## src/rtl/qdr_cpu_engine.sv

```systemverilog
// Purpose  : Wishbone register front-end that moves one cache line to/from a QDR memory port.
// Latency  : ack one cycle after each bus transaction; write burst BEATS+1 cycles, read bounded by TIMEOUT.
// Backpres.: no bus stall; starts while busy or with phy_rdy low are dropped, memory side never stalls.
module qdr_cpu_engine #(
   parameter int DATA_W  = 72,
   parameter int BEATS   = 2,
   parameter int TIMEOUT = 255
) (
   input  logic              wb_clk_i,
   input  logic              wb_rst_n_i,
   input  logic              wb_cyc_i,
   input  logic              wb_stb_i,
   input  logic              wb_we_i,
   input  logic [3:0]        wb_sel_i,
   input  logic [31:0]       wb_adr_i,
   input  logic [31:0]       wb_dat_i,
   output logic [31:0]       wb_dat_o,
   output logic              wb_ack_o,
   output logic              wb_err_o,
   input  logic              phy_rdy,
   input  logic              cal_fail,
   output logic [31:0]       qdr_addr,
   output logic              qdr_wr_en,
   output logic [DATA_W-1:0] qdr_wr_data,
   output logic              qdr_rd_en,
   input  logic [DATA_W-1:0] qdr_rd_data,
   input  logic              qdr_rd_dvld
);

   localparam int LINE_W = DATA_W * BEATS;
   localparam int NW     = (LINE_W + 31) / 32;
   localparam int CNT_W  = 4;

   typedef enum logic [2:0] {
      S_IDLE,
      S_WR,
      S_RD_REQ,
      S_RD_CAP,
      S_DONE
   } state_t;

   state_t              state_q, state_d;
   logic                rd_pend_q, rd_pend_d;
   logic                wr_pend_q, wr_pend_d;
   logic                auto_inc_q, auto_inc_d;
   logic                tflag_q, tflag_d;
   logic                op_tmo_q, op_tmo_d;
   logic                ack_q, ack_d;
   logic [31:0]         addr_q, addr_d;
   logic [LINE_W-1:0]   wline_q, wline_d;
   logic [LINE_W-1:0]   rline_q, rline_d;
   logic [CNT_W-1:0]    beat_q, beat_d;
   logic [CNT_W-1:0]    cap_q, cap_d;
   logic [15:0]         tmo_q, tmo_d;

   // bus decode
   logic [6:0]  widx;
   logic [9:0]  wsh;
   logic        wb_txn, wb_wr;
   logic        ctl_wr, addr_wr, wl_wr;
   logic        start_rd, start_wr;
   logic        in_rd, cap_hit, rd_last, tmo_hit, wr_last;
   logic [15:0] tmo_inc;
   logic        busy;
   logic        unused_in;

   assign widx     = wb_adr_i[8:2];
   assign wsh      = {widx[4:0], 5'b0};
   assign wb_txn   = wb_cyc_i & wb_stb_i & ~ack_q;
   assign wb_wr    = wb_txn & wb_we_i;
   assign ctl_wr   = wb_wr & (widx == 7'd1);
   assign addr_wr  = wb_wr & (widx == 7'd2);
   assign wl_wr    = wb_wr & (widx[6:5] == 2'b01) & (32'(widx[4:0]) < NW);

   // read has priority over write when both start bits are set
   assign start_rd = ctl_wr & wb_dat_i[0] & (state_q == S_IDLE) & phy_rdy;
   assign start_wr = ctl_wr & wb_dat_i[8] & ~wb_dat_i[0] & (state_q == S_IDLE) & phy_rdy;

   assign in_rd    = (state_q == S_RD_REQ) | (state_q == S_RD_CAP);
   assign cap_hit  = in_rd & qdr_rd_dvld;
   assign rd_last  = cap_hit & (cap_q == CNT_W'(BEATS - 1));
   assign tmo_inc  = tmo_q + 16'd1;
   // a beat completing the line in the timeout cycle wins over the timeout
   assign tmo_hit  = in_rd & (tmo_inc == 16'(TIMEOUT)) & ~rd_last;
   assign wr_last  = (state_q == S_WR) & (beat_q == CNT_W'(BEATS - 1));

   assign wb_ack_o  = ack_q;
   assign wb_err_o  = 1'b0;
   assign qdr_addr  = addr_q;
   assign unused_in = ^{wb_sel_i, wb_adr_i[31:9], wb_adr_i[1:0]};

   // state and datapath registers, synchronous active-low reset
   always_ff @(posedge wb_clk_i) begin
      if (!wb_rst_n_i) begin
         state_q    <= S_IDLE;
         rd_pend_q  <= 1'b0;
         wr_pend_q  <= 1'b0;
         auto_inc_q <= 1'b0;
         tflag_q    <= 1'b0;
         op_tmo_q   <= 1'b0;
         ack_q      <= 1'b0;
         addr_q     <= '0;
         wline_q    <= '0;
         rline_q    <= '0;
         beat_q     <= '0;
         cap_q      <= '0;
         tmo_q      <= '0;
      end else begin
         state_q    <= state_d;
         rd_pend_q  <= rd_pend_d;
         wr_pend_q  <= wr_pend_d;
         auto_inc_q <= auto_inc_d;
         tflag_q    <= tflag_d;
         op_tmo_q   <= op_tmo_d;
         ack_q      <= ack_d;
         addr_q     <= addr_d;
         wline_q    <= wline_d;
         rline_q    <= rline_d;
         beat_q     <= beat_d;
         cap_q      <= cap_d;
         tmo_q      <= tmo_d;
      end
   end

   // next-state: write burst runs a fixed BEATS cycles, read waits for beats or timeout
   always_comb begin
      state_d = state_q;
      case (state_q)
         S_IDLE: begin
            if (start_rd) begin
               state_d = S_RD_REQ;
            end else if (start_wr) begin
               state_d = S_WR;
            end
         end
         S_WR: begin
            if (wr_last) begin
               state_d = S_DONE;
            end
         end
         S_RD_REQ: begin
            if (rd_last || tmo_hit) begin
               state_d = S_DONE;
            end else begin
               state_d = S_RD_CAP;
            end
         end
         S_RD_CAP: begin
            if (rd_last || tmo_hit) begin
               state_d = S_DONE;
            end
         end
         S_DONE:  state_d = S_IDLE;
         default: state_d = S_IDLE;
      endcase
   end

   // FSM outputs: single-cycle enables on the first beat / request cycle
   always_comb begin
      busy      = (state_q != S_IDLE);
      qdr_wr_en = (state_q == S_WR) && (beat_q == '0);
      qdr_rd_en = (state_q == S_RD_REQ);
   end

   // write data mux; beat counter rests at 0 so idle presents beat 0
   always_comb begin
      qdr_wr_data = wline_q[DATA_W-1:0];
      for (int b = 0; b < BEATS; b++) begin
         if (32'(beat_q) == b) begin
            qdr_wr_data = wline_q[b*DATA_W +: DATA_W];
         end
      end
   end

   // control/status register, counter and address updates
   always_comb begin
      ack_d      = wb_txn;
      auto_inc_d = ctl_wr ? wb_dat_i[24] : auto_inc_q;

      rd_pend_d = rd_pend_q;
      wr_pend_d = wr_pend_q;
      if (start_rd) rd_pend_d = 1'b1;
      if (start_wr) wr_pend_d = 1'b1;
      if (state_q == S_DONE) begin
         rd_pend_d = 1'b0;
         wr_pend_d = 1'b0;
      end

      tflag_d = tflag_q;
      if (ctl_wr && wb_dat_i[16]) tflag_d = 1'b0;
      if (tmo_hit)                tflag_d = 1'b1;

      // per-operation timeout memory so a stale sticky flag does not block auto_inc
      op_tmo_d = op_tmo_q;
      if (start_rd || start_wr) op_tmo_d = 1'b0;
      if (tmo_hit)              op_tmo_d = 1'b1;

      addr_d = addr_q;
      if ((state_q == S_DONE) && auto_inc_q && !op_tmo_q) addr_d = addr_q + 32'd1;
      if (addr_wr)                                      addr_d = wb_dat_i;

      beat_d = ((state_q == S_WR) && !wr_last) ? beat_q + 1'b1 : '0;

      cap_d = cap_q;
      if (start_rd)     cap_d = '0;
      else if (cap_hit) cap_d = cap_q + 1'b1;

      tmo_d = tmo_q;
      if (start_rd)   tmo_d = '0;
      else if (in_rd) tmo_d = tmo_inc;
   end

   // line buffers: bus writes into the write line, captured beats into the read line
   always_comb begin
      logic [LINE_W-1:0] wmask;
      logic [LINE_W-1:0] wval;
      wmask   = LINE_W'(32'hFFFF_FFFF) << wsh;
      wval    = LINE_W'(wb_dat_i) << wsh;
      wline_d = wline_q;
      if (wl_wr) begin
         wline_d = (wline_q & ~wmask) | (wval & wmask);
      end
      rline_d = rline_q;
      for (int b = 0; b < BEATS; b++) begin
         if (cap_hit && (32'(cap_q) == b)) begin
            rline_d[b*DATA_W +: DATA_W] = qdr_rd_data;
         end
      end
   end

   // combinational register read mux; unmapped words return 0
   always_comb begin
      wb_dat_o = '0;
      if (widx == 7'd0) begin
         wb_dat_o = {14'b0, tflag_q, busy, 7'b0, cal_fail, 7'b0, phy_rdy};
      end else if (widx == 7'd1) begin
         wb_dat_o = {7'b0, auto_inc_q, 15'b0, wr_pend_q, 7'b0, rd_pend_q};
      end else if (widx == 7'd2) begin
         wb_dat_o = addr_q;
      end else if ((widx[6:5] == 2'b01) && (32'(widx[4:0]) < NW)) begin
         wb_dat_o = 32'(wline_q >> wsh);
      end else if ((widx[6:5] == 2'b10) && (32'(widx[4:0]) < NW)) begin
         wb_dat_o = 32'(rline_q >> wsh);
      end
   end

endmodule

```

## config.mk

```make
export PLATFORM = ihp-sg13g2
export DESIGN_NAME = qdr_cpu_engine
export DESIGN_NICKNAME = d
export VERILOG_FILES = /design/src/rtl/qdr_cpu_engine.sv
export SDC_FILE = /design/constraint.sdc
export NUM_CORES = 1
export LEC_CHECK = 0
export BUFFER_PORTS_ARGS = -buffer_cell sg13g2_buf_2
export CORE_MARGIN = 25
export CORE_UTILIZATION = 59
export DETAILED_ROUTE_END_ITERATION = 6
export MAX_ROUTING_LAYER = Metal4
export PLACE_DENSITY_LB_ADDON = 0.08
export SLEW_MARGIN = 10
export SYNTH_ARGS = -nofsm -noshare
export SYNTH_HDL_FRONTEND = slang
export SYNTH_SLANG_ARGS = --single-unit
```

## constraint.sdc

```tcl
create_clock -name wb_clk_i -period 1.9 [get_ports wb_clk_i]
set_input_delay 0.38 -clock wb_clk_i [delete_from_list [all_inputs] [get_ports wb_clk_i]]
set_output_delay 0.38 -clock wb_clk_i [all_outputs]
set_load 0.02 [all_outputs]
```

; ---- Word level (Yosys, flattened, before mapping)
; Cells that the tools add are included.
[word_totals]
register_bits = 353
input_bits = 148
output_inout_bits = 140
word_cells = 108
[op_classes]
add_sub_neg = 4
magnitude_cmp = 1
n_eq_ne = 14
shifts = 4
n_mux = 18
bitwise = 28
n_reduce_logical = 25
[op_table]
columns = op, n
row1 = $and 144x144->144, 2
row2 = $shr 144x10->32, 2
row3 = $mux 32, 7
row4 = $not 144->144, 1
row5 = $or 144x144->144, 1
row6 = $shl 32x10->144, 1
row7 = $shl 32x10->144 const A, 1
row8 = $mux 72, 1
row9 = $add 32x1->32 const B, 1
row10 = $and 1x1->1, 19
row11 = $add 16x1->16 const B, 1
row12 = $eq 16x8->1 const B, 1
row13 = $mux 3, 5
row14 = $pmux 3 s4, 1
row15 = $logic_and 1x1->1, 9
row16 = $add 4x1->4 const B, 2
row17 = $eq 4x1->1 const B, 2
row18 = $logic_not 4->1, 2
row19 = $eq 7x1->1 const B, 1
row20 = $eq 7x2->1 const B, 1
row21 = $logic_not 7->1, 1
row22 = $eq 3x2->1 const B, 2
row23 = $reduce_bool 2->1, 3
row24 = $lt 5x3->1 const B, 1
row25 = other kinds (17), 26

; ---- Longest topological paths before layout
; Gate-level depths: netlist of run 1.
[logic_depth]
word_depth = 11
depth_mapped = 11

; ---- Least setup slack after synthesis of run 1
; No wires, ideal clock.
[synth_timing]
kind = input-to-output
start = input port wb_adr_i[2]
end = output port wb_dat_o[18]
arrival_time_ns = 1.377
required_time_ns = 1.520
setup_slack_ns = 0.143
cell_stages = 6
path_buffers = 3
cell_sequence = buf_8 buf_2 buf_2 mux4_1 a22oi_1 nand2_1
[synth_via]
elab_chain_cells = 7
word_cells_on_any_way = 13
[synth_rtl]
columns = item, line_no
row1 = "start, declared", 15  ; input logic [31:0] wb_adr_i,
row2 = branches (longest 6 deep; another with $shr 144x10->32), n/a
row3 = $mux 32 *, 234  ; if (widx == 7'd0) begin
row4 = "end, declared", 17  ; output logic [31:0] wb_dat_o,
; Every way passes the cells marked *.

; ---- Worst setup path after layout of run 1
[layout_timing]
start = input port wb_adr_i[4]
end = output port wb_dat_o[8]
; The elaborated chain is that of the path after synthesis.

==> impl_summary.txt, run 1 <==
----------------------------------------------------
[STA]
  Worst Setup Slack, final ... 51.2 ps
  Setup Total Neg Slack ... 0 ps
  Part of the cycle the worst path needs ... 97.3%
  Highest Clock Rate ... 541 MHz
  Clock Skew ... 12.7 ps
  Pins over their fanout limit ... 0
  Transition time at the pin with the least slew margin ... 314 ps
  Count of endpoints failing setup in the final report ... 0
  Number of hold-slack violations in the final timing report ... 0
  Count of final max-slew check failures ... 0
  Final critical-path required period ... 1850 ps
  Hold Worst Slack ... 233 ps
  Unrepaired setup endpoints after global routing ... true
  Remaining max-slew budget at the tightest pin ... 87.5%

[Die]
  Num rows ... 65
  Tap cell instance count ... 0
  Total die area ... 0.0892 sq mm
  Vertical die dimension ... 299 microns
  Core Footprint ... 0.0609 sq mm
  Horizontal extent of the die ... 299 microns
  Starting utilization of the core area ... 59.9%
  I/O pin total ... 288

[Clock tree]
  Number of levels in the clock H-tree ... 3
  Sinks on the clock net ... 353
  Buffer levels on the longest clock path ... 3
  Clk slew on worst S/H paths ... 30 ps
  Hold buffer count at cts ... 0
  Library cell used as clock root buffer ... sg13g2_buf_8
  Num CTS Buffers ... 54
  Insertion delay to the later sink of the worst-skew pair ... 330 ps
  Clock tree from TritonCTS ... done

[Detailed routing]
  Violation count after the first detailed-routing iteration ... 984
  Routed Metal2 length ... 44300 microns
  Routed via count divided by cell count ... 5.98
  Antenna-violating nets left ... 0
  Metal4 wire length ... 3520 microns
  Total DRC errors in the routed layout ... 0
  Routed length per placed instance ... 33.6 microns
  Metal3 Routed Length ... 42800 microns
  Drt pass-1 iters ... 4
  Overall via count from detail_route ... 16148
  Uppermost routed layer ... Metal4
  Final routed wirelength across all metal layers ... 90700 microns

[Global routing]
  Global-route total usage across every layer ... 17.9%
  Antenna violations before repair ... 0
  First-pass GRT wire length ... 130000 microns
  Remaining global-route overflow ... 0
  Pin count of the biggest net entering global routing ... 9
  Via count of the first global-routing pass ... 16594

[Placement]
  Post-DP HPWL ... 74100 microns
  Worst slack, placed ... -124 ps
  Routability congestion estimate ... 0.722
  Buffers on Ports ... 257

[Critical path]
  Kind of launch point of the worst setup path ... input port
  Setup crit end kind ... output port
  Data required time of the worst path ... 1520 ps
  Arrival @ worst endpoint ... 1470 ps
  Cell with the biggest individual delay on the critical path ... sg13g2_buf_4
  Cell chain of the critical path ... buf_2 -> inv_1 -> nor4_2 -> buf_4 -> buf_8 -> buf_1 -> a22oi_1 -> o21ai_1 -> or2_1 -> buf_2
  Peak per-stage delay on the critical path ... 150 ps
  Most prevalent standard cell on the critical path ... sg13g2_buf_2
  Critical path start-end classification ... in -> out
  Reg2reg path depth ... 7
  R2r startpoint ... wb_ack_o
  Largest driver fanout on the critical path ... 8
  Flop2flop setup slack ... 230 ps
  FF-to-FF End ... wline_q[126]

[Yosys]
  Synth Warn # ... 1
  Synthesized flop and latch total ... 353
  Distinct cell type count after synthesis ... 37
  Synthesized netlist cell count ... 1994
  Cell area after synthesis ... 0.0365 sq mm
  Sequential element share of the synthesized area ... 47.4%
  Average size of a mapped cell ... 18.3 sq um
  Top flip-flop cell by instance count after synthesis ... sg13g2_dfrbpq_1

[Pwr]
  Static Leak ... 1330 nW
  Overall power of the completed layout ... 17.0 mW
  Areal power density over the cells ... 390 mW/mm^2
  Maximum VDD drop ... 12.4 mV

[Worst hold path]
  Min-Delay Startpoint ... qdr_rd_data[15]
  Class of the worst hold path ... in -> reg
  Hold Path Cell Cnt ... 3
  Worst min-delay path endpoint ... rline_q[87]

[Finish]
  Net count of the finished layout ... 2845
  Post-layout util ... 71.9%
  Area growth syn-to-layout ... 19.9%
  Share of post-route cells with drive strength above 1 ... 15.9%
  Antenna Diode Count ... 0

[Job]
  Max-cap violation count ... 0

[Outcome]
  Run status ... complete, no violations

----------------------------------------------------
through the flow:
stage / std cells / instance area (sq um)
global placement: 2635 / 41000
global route: 2700 / 43700
floorplan: 2346 / 39000
detailed placement: 2635 / 41000
finish: 2700 / 43700
CTS: 2694 / 43500
cell usage after synthesis, types with 2 or more instances:
| cell type | n | area, sq um |
|---|---|---|
| sg13g2_dfrbpq_1 | 353 | 17300 |
| sg13g2_nand2_1 | 252 | 1830 |
| sg13g2_a21oi_1 | 213 | 1930 |
| sg13g2_mux2_1 | 186 | 3370 |
| sg13g2_nand2b_1 | 180 | 1630 |
| sg13g2_and2_1 | 126 | 1140 |
| sg13g2_buf_1 | 90 | 653 |
| sg13g2_buf_2 | 75 | 680 |
| sg13g2_mux4_1 | 64 | 2440 |
| sg13g2_nor2_1 | 59 | 428 |
| sg13g2_a22oi_1 | 50 | 542 |
| sg13g2_o21ai_1 | 50 | 454 |
| sg13g2_buf_8 | 35 | 826 |
| sg13g2_buf_4 | 33 | 479 |
| sg13g2_xnor2_1 | 32 | 464 |
| sg13g2_nand3_1 | 27 | 245 |
| sg13g2_nor3_1 | 26 | 236 |
| sg13g2_inv_1 | 21 | 114 |
| sg13g2_nand4_1 | 19 | 207 |
| sg13g2_nor4_1 | 19 | 207 |
| sg13g2_or2_1 | 18 | 163 |
| sg13g2_xor2_1 | 17 | 247 |
| sg13g2_and3_1 | 8 | 102 |
| sg13g2_and4_1 | 7 | 102 |
| sg13g2_buf_16 | 7 | 318 |
| sg13g2_nor2b_1 | 6 | 54.4 |
| sg13g2_nand3b_1 | 5 | 63.5 |
| sg13g2_or4_1 | 4 | 58.1 |
| sg13g2_nor4_2 | 3 | 65.3 |
| sg13g2_a221oi_1 | 2 | 29.0 |
worst max path at each step:
stage	depth (start not counted)	from	slack, ps	end
after detailed placement	10	wb_adr_i[2]	-120	wline_q[126]
after global routing	8	wb_adr_i[3]	-20	wb_dat_o[14]
after CTS	7	beat_q[2]	0.8	qdr_wr_data[31]
final	10	wb_adr_i[4]	50	wb_dat_o[8]
after global placement	10	wb_adr_i[2]	-60	wline_q[125]
after floorplan	6	wb_adr_i[2]	140	wb_dat_o[18]
worst max-delay path, delay by kind of cell:
family	cells	cell delay, ps
buffers and inverters	6	560
AND/OR/NAND/NOR	2	270
AO/OA/AOI/OAI	2	260
kinds of logic after synthesis:
logic type	share of synthesized area (%)
AOI/OAI and AO/OA	8.15
xor gates and xnor gates	1.95
buffers and inverters	8.42
DFF	47.4
muxes	15.9
other	0.0398
and+or+nand+nor	18.1
placed cells by master (no fill, tap or decap), drive strengths merged, types with 2 or more instances in the layout:
cell type,n
a21oi,213
a221oi,2
a22oi,50
and2,126
and3,8
and4,7
buf,593
dfrbpq,353
inv,22
mux2,186
mux4,64
nand2,253
nand2b,180
nand3,27
nand3b,5
nand4,19
nor2,60
nor2b,6
nor3,27
nor4,22
o21ai,50
or2,18
or4,4
tiehi,353
xnor2,32
xor2,17
layout make-up:
type	count	area (sq um)
tie	354	2570
multi-input combinational	1378	16100
timing repair buffer	535	5200
inverter	21	114
fill	2784	17100
clock inverter	1	5.44
clock buffer	58	2430
sequential	353	17300
flip-flops by register name, summed over array words and instances, names as in the netlist:
signal	flops
auto_inc_q	1
beat_q	4
cap_q	4
op_tmo_q	1
qdr_addr	32
rd_pend_q	1
rline_q	144
state_q	3
tflag_q	1
tmo_q	16
wb_ack_o	1
wline_q	144
wr_pend_q	1
layer usage:
metal   vias to the layer above  track usage (%)
Metal5                        -                -
Metal1                     8185                -
Metal4                        0            0.399
Metal3                      425             22.0
Metal2                     7538             30.3
power breakdown:
part	internal (mW)	switching [mW]
clock network	4.08	2.26
logic	0.282	0.359
registers	10.1	0.00190
timing repair:
item	CTS	global route
setup buffers	0	6
endpoints found under the hold margin	0	0
gates resized for setup	6	34
endpoints found under the setup margin	76	66
pin swaps	2	11
No activity file was read; power rests on OpenSTA's default activity.
==> inputs of run 2 (changes only) <==
CORE_UTILIZATION = 60   (was 59)
CTS_BUF_LIST = sg13g2_buf_8   (was unset)
==> run 2 against run 1 <==
  * Cell area shrank 2.5%
  * Via count shrank 0.28%
  * Largest power group unchanged
  * Highest routed layer unchanged
  * Register-to-register slack is essentially flat
  * Combinational power grew 0.9%
  * Worst hold slack gained 23 ps
  * Setup slack lost 29 ps
  * Non-clock buffer count shrank 6
  * Critical path depth shrank 1
  * Flip-flop and latch count is the same
  * Total power shrank 13%
==> impl_summary.txt, run 2 (synthesis results as in run 1) <==
----------------------------------------------------
[Die]
  Starting utilization of the core area ... 61.3%
  Tap cell instance count ... 0
  Num rows ... 64
  Total die area ... 0.0879 sq mm
  Horizontal extent of the die ... 297 microns
  I/O pin total ... 288
  Vertical die dimension ... 297 microns
  Core Footprint ... 0.0595 sq mm

[Clock tree]
  Clk slew on worst S/H paths ... 30 ps
  Num CTS Buffers ... 54
  Buffer levels on the longest clock path ... 3
  Insertion delay to the later sink of the worst-skew pair ... 300 ps
  Hold buffer count at cts ... 0
  Clock tree from TritonCTS ... done
  Sinks on the clock net ... 353
  Number of levels in the clock H-tree ... 3
  Library cell used as clock root buffer ... sg13g2_buf_8

[Global routing]
  Antenna violations before repair ... 0
  Pin count of the biggest net entering global routing ... 9
  Global-route total usage across every layer ... 17.8%
  Remaining global-route overflow ... 0
  First-pass GRT wire length ... 130000 microns
  Via count of the first global-routing pass ... 16567

[Worst hold path]
  Hold Path Cell Cnt ... 3
  Class of the worst hold path ... in -> reg

[Placement]
  Buffers on Ports ... 257
  Routability congestion estimate ... 0.708
  Post-DP HPWL ... 74300 microns

[STA]
  Highest Clock Rate ... 533 MHz
  Count of endpoints failing setup in the final report ... 0
  Clock Skew ... 11.7 ps
  Final critical-path required period ... 1880 ps
  Remaining max-slew budget at the tightest pin ... 82.9%
  Count of final max-slew check failures ... 0
  Setup Total Neg Slack ... 0 ps
  Pins over their fanout limit ... 0
  Transition time at the pin with the least slew margin ... 428 ps
  Part of the cycle the worst path needs ... 98.8%
  Number of hold-slack violations in the final timing report ... 0
  Unrepaired setup endpoints after global routing ... true

[Pwr]
  Static Leak ... 1280 nW
  Areal power density over the cells ... 348 mW/mm^2
  Maximum VDD drop ... 12.9 mV

[Critical path]
  Largest driver fanout on the critical path ... 8
  WP buf/inv ... 5
  Arrival @ worst endpoint ... 1500 ps
  Cell chain of the critical path ... buf_2 -> nor4_2 -> buf_2 -> buf_8 -> a22oi_1 -> o21ai_1 -> buf_2 -> or2_1 -> buf_8
  Critical path start-end classification ... in -> out
  Cell with the biggest individual delay on the critical path ... sg13g2_o21ai_1
  Crit-path leading delay family ... buffers and inverters
  Peak per-stage delay on the critical path ... 210 ps
  Kind of launch point of the worst setup path ... input port
  Most prevalent standard cell on the critical path ... sg13g2_buf_2
  Critical Path Stages ... 9
  Data required time of the worst path ... 1520 ps
  Reg2reg path depth ... 7
  Setup crit end kind ... output port

[Detailed routing]
  Metal3 Routed Length ... 42300 microns
  Metal4 wire length ... 3170 microns
  Overall via count from detail_route ... 16102
  Routed via count divided by cell count ... 5.98
  Final routed wirelength across all metal layers ... 89300 microns
  Routed Metal2 length ... 43800 microns
  Drt pass-1 iters ... 6
  Antenna-violating nets left ... 0
  Total DRC errors in the routed layout ... 0
  Violation count after the first detailed-routing iteration ... 1161
  Routed length per placed instance ... 33.2 microns

[Outcome]
  Run status ... complete, no violations

[Job]
  Max-cap violation count ... 0

[Finish]
  Commonest non-fill, non-tap cells in the layout ... sg13g2_dfrbpq_1 (353), sg13g2_tiehi (353), sg13g2_buf_2 (307)
  Antenna Diode Count ... 0
  Post-layout util ... 71.7%
  Share of post-route cells with drive strength above 1 ... 15.9%
  Net count of the finished layout ... 2839
  Fill cell count ... 2778
  Area growth syn-to-layout ... 16.9%

----------------------------------------------------
-- run 2: worst reg2reg max path, stage delays in order, from the launching register on --
cell and delay, ps:
sg13g2_dfrbpq_1 210, sg13g2_nor2b_1 220, sg13g2_and3_1 240, sg13g2_and2_1 270, sg13g2_buf_1 220, sg13g2_buf_1 180, sg13g2_nor2_1 70, sg13g2_a221oi_1 140
-- run 2: cell type report --
type,instances,area (sq um),area share (%)
clock buffer,57,1340,3.15
clock inverter,2,23.6,0.0553
inverter,21,114,0.268
multi-input combinational,1378,16100,37.8
sequential,353,17300,40.6
tie,354,2570,6.03
timing repair buffer,529,5170,12.1
-- run 2: what timing repair did --
action | CTS | global route
pin swaps | 3 | 16
endpoints found under the setup margin | 44 | 49
setup buffers | 2 | 2
gates resized for setup | 9 | 25
-- run 2: metal layers --
layer	up-vias	part of all wire (%)	track usage, %
Metal3	471	47	22.0
Metal2	7451	49	30.1
Metal5	-	0	-
Metal1	8180	-	-
Metal4	0	3.5	0.270
-- run 2: power breakdown --
part,switching [mW],total (mW),internal [mW]
registers,0.00184,10.0,10.0
clock network,1.93,4.15,2.22
logic,0.360,0.648,0.287
-- run 2: final timing paths --
path / start / end / slack, ps
max: wb_adr_i[6] / wb_dat_o[11] / 20
max reg2reg: state_q[2] / state_q[2] / 220
min: qdr_rd_data[48] / rline_q[120] / 260
min reg2reg: rd_pend_q / rd_pend_q / 300
-- run 2: per-stage QoR --
step	area (sq um)	total power [mW]	hold WS [ps]	cells	setup slack, ps
after floorplan	39000	10.5	266	2346	143
after global placement	41000	10.8	286	2630	-80.5
after detailed placement	41000	10.8	292	2632	-96.3
after CTS	42500	14.8	227	2693	4.33
after global routing	42600	15.2	220	2694	-12.1
final	42600	14.8	256	2694	22.1
==> inputs of run 3 (changes only) <==
CORE_UTILIZATION = 25   (was 60)
==> run 3 against run 2 <==
  * Utilization down 41 points
  * First-iteration DRC count down 38%
  * Critical path depth up 2
  * Sequential share of layout area down 1.6 points
  * Clock power up 5%
  * Global-route usage down 7.1 points
  * Total power up 1.8%
==> impl_summary.txt, run 3 (synthesis results as in run 1) <==
----------------------------------------------------
[Finish]
  Finished Layout Cells ... 2759
  Post-layout util ... 30.9%
  Net count of the finished layout ... 2899
  Area growth syn-to-layout ... 21.9%
  Commonest non-fill, non-tap cells in the layout ... sg13g2_tiehi (353), sg13g2_dfrbpq_1 (349), sg13g2_buf_2 (293)
  Share of post-route cells with drive strength above 1 ... 18.6%
  Fill cell count ... 9609
  Most common cell after layout, fill and taps aside ... sg13g2_tiehi
  Multi-input gate area ... 0.0162 sq mm
  Cell area after layout ... 0.0444 sq mm
  Sequential Area ... 0.0173 sq mm

[STA]
  Number of hold-slack violations in the final timing report ... 0
  Part of the cycle the worst path needs ... 99.8%
  Final critical-path required period ... 1900 ps
  Transition time at the pin with the least slew margin ... 340 ps
  Highest Clock Rate ... 528 MHz
  Count of endpoints failing setup in the final report ... 0
  Count of final max-slew check failures ... 0
  Remaining max-slew budget at the tightest pin ... 86.4%
  Setup Total Neg Slack ... 0 ps
  Clock Skew ... 16.1 ps
  Worst Setup Slack, final ... 4.47 ps
  Unrepaired setup endpoints after global routing ... true
  Pins over their fanout limit ... 0

[Critical path]
  Peak per-stage delay on the critical path ... 170 ps
  Largest driver fanout on the critical path ... 4
  Data required time of the worst path ... 1520 ps
  Arrival @ worst endpoint ... 1520 ps
  Critical path start-end classification ... in -> out
  Worst Setup EP ... wb_dat_o[8]
  Kind of launch point of the worst setup path ... input port
  Critical Path Stages ... 11
  WP buf/inv ... 7
  Reg2reg path depth ... 8
  Launch point of the worst path ... wb_adr_i[3]
  Cell with the biggest individual delay on the critical path ... sg13g2_a22oi_1
  FF-to-FF End ... rline_q[133]
  Flop2flop setup slack ... 270 ps
  Crit-path leading delay family ... buffers and inverters
  Setup crit end kind ... output port
  R2r startpoint ... state_q[2]
  Cell chain of the critical path ... buf_16 -> buf_16 -> buf_16 -> buf_16 -> buf_16 -> mux4_1 -> a22oi_1 -> o21ai_1 -> buf_2 -> or2_1 -> buf_8
  Most prevalent standard cell on the critical path ... sg13g2_buf_16

[Detailed routing]
  Drt pass-1 iters ... 4
  Antenna-violating nets left ... 0
  Overall via count from detail_route ... 15668
  Violation count after the first detailed-routing iteration ... 720
  Final routed wirelength across all metal layers ... 114000 microns
  Total DRC errors in the routed layout ... 0
  Routed via count divided by cell count ... 5.68
  Routed length per placed instance ... 41.3 microns

[Global routing]
  Global-route total usage across every layer ... 10.8%
  Pin count of the biggest net entering global routing ... 9
  Remaining global-route overflow ... 0
  First-pass GRT wire length ... 156000 microns
  Via count of the first global-routing pass ... 17256
  Antenna violations before repair ... 1

[Die]
  Num rows ... 100
  I/O pin total ... 288
  Horizontal extent of the die ... 432 microns
  Tap cell instance count ... 0
  Core Footprint ... 0.144 sq mm
  Starting utilization of the core area ... 25.3%
  Total die area ... 0.187 sq mm
  Vertical die dimension ... 432 microns

[Placement]
  Buffers on Ports ... 257
  Routability congestion estimate ... 0.647
  Placed instance area ... 0.0419 sq mm
  Post-DP HPWL ... 94600 microns
  Worst slack, placed ... -374 ps
  Placed Cells ... 2682

[Clock tree]
  Clock tree from TritonCTS ... done
  Buffer levels on the longest clock path ... 3
  Num CTS Buffers ... 54
  Library cell used as clock root buffer ... sg13g2_buf_8
  Clk slew on worst S/H paths ... 30 ps
  Insertion delay to the later sink of the worst-skew pair ... 350 ps
  Sinks on the clock net ... 353
  Hold buffer count at cts ... 0
  Number of levels in the clock H-tree ... 3

[Pwr]
  Static Leak ... 6430 nW
  Maximum VDD drop ... 9.65 mV
  Areal power density over the cells ... 340 mW/mm^2

[Worst hold path]
  Class of the worst hold path ... in -> reg

[Job]
  Max-cap violation count ... 0

[Outcome]
  Run status ... complete, no violations

----------------------------------------------------
run 3: power by group:
part | switching (mW) | internal (mW)
combinational | 0.397 | 0.335
clock | 2.11 | 2.22
sequential | 0.00174 | 10.0
total | 2.51 | 12.6
run 3: worst reg2reg max path: cells and delay by family, from the launching register on:
family | cells | stage delay [ps]
AND/OR/NAND/NOR | 4 | 710
AO/OA/AOI/OAI | 1 | 60
buffers and inverters | 3 | 520
flip-flops | 1 | 230
run 3: worst min-delay path by stage:
stage,startpoint,end,cells past startpoint
2_1_floorplan,rd_pend_q,rd_pend_q,2
3_3_place_gp,rd_pend_q,rd_pend_q,2
3_5_place_dp,wr_pend_q,wr_pend_q,2
4_1_cts,qdr_rd_data[12],rline_q[12],3
5_1_grt,qdr_rd_data[70],rline_q[70],3
6_report,qdr_rd_data[54],rline_q[54],3
run 3: layout make-up:
type	count	area share [%]
Antenna cell	1	0.0122
Tie cell	354	5.78
Clock buffer	57	3.03
Timing Repair Buffer	589	15.6
Sequential cell	353	38.9
Multi-Input combinational cell	1378	36.3
Clock inverter	6	0.0776
Inverter	21	0.257
run 3: repair_timing:
action                     in CTS  in global routing
gates resized for setup        50                 64
setup endpoints to repair      97                 91
pin swaps                      21                 36
setup buffers                   4                 13
run 3: through the flow:
stage / power [mW] / hold slack (ps)
2_1_floorplan: 10.5 / 266
5_1_grt: 15.6 / 156
3_3_place_gp: 10.8 / 287
3_5_place_dp: 10.8 / 291
4_1_cts: 15.2 / 164
6_report: 15.1 / 224
run 3: routing by layer:
layer	wire length (microns)	GRT usage, %
Metal5	0	-
Metal4	822	0.0247
Metal3	56000	14.0
Metal2	57200	17.4
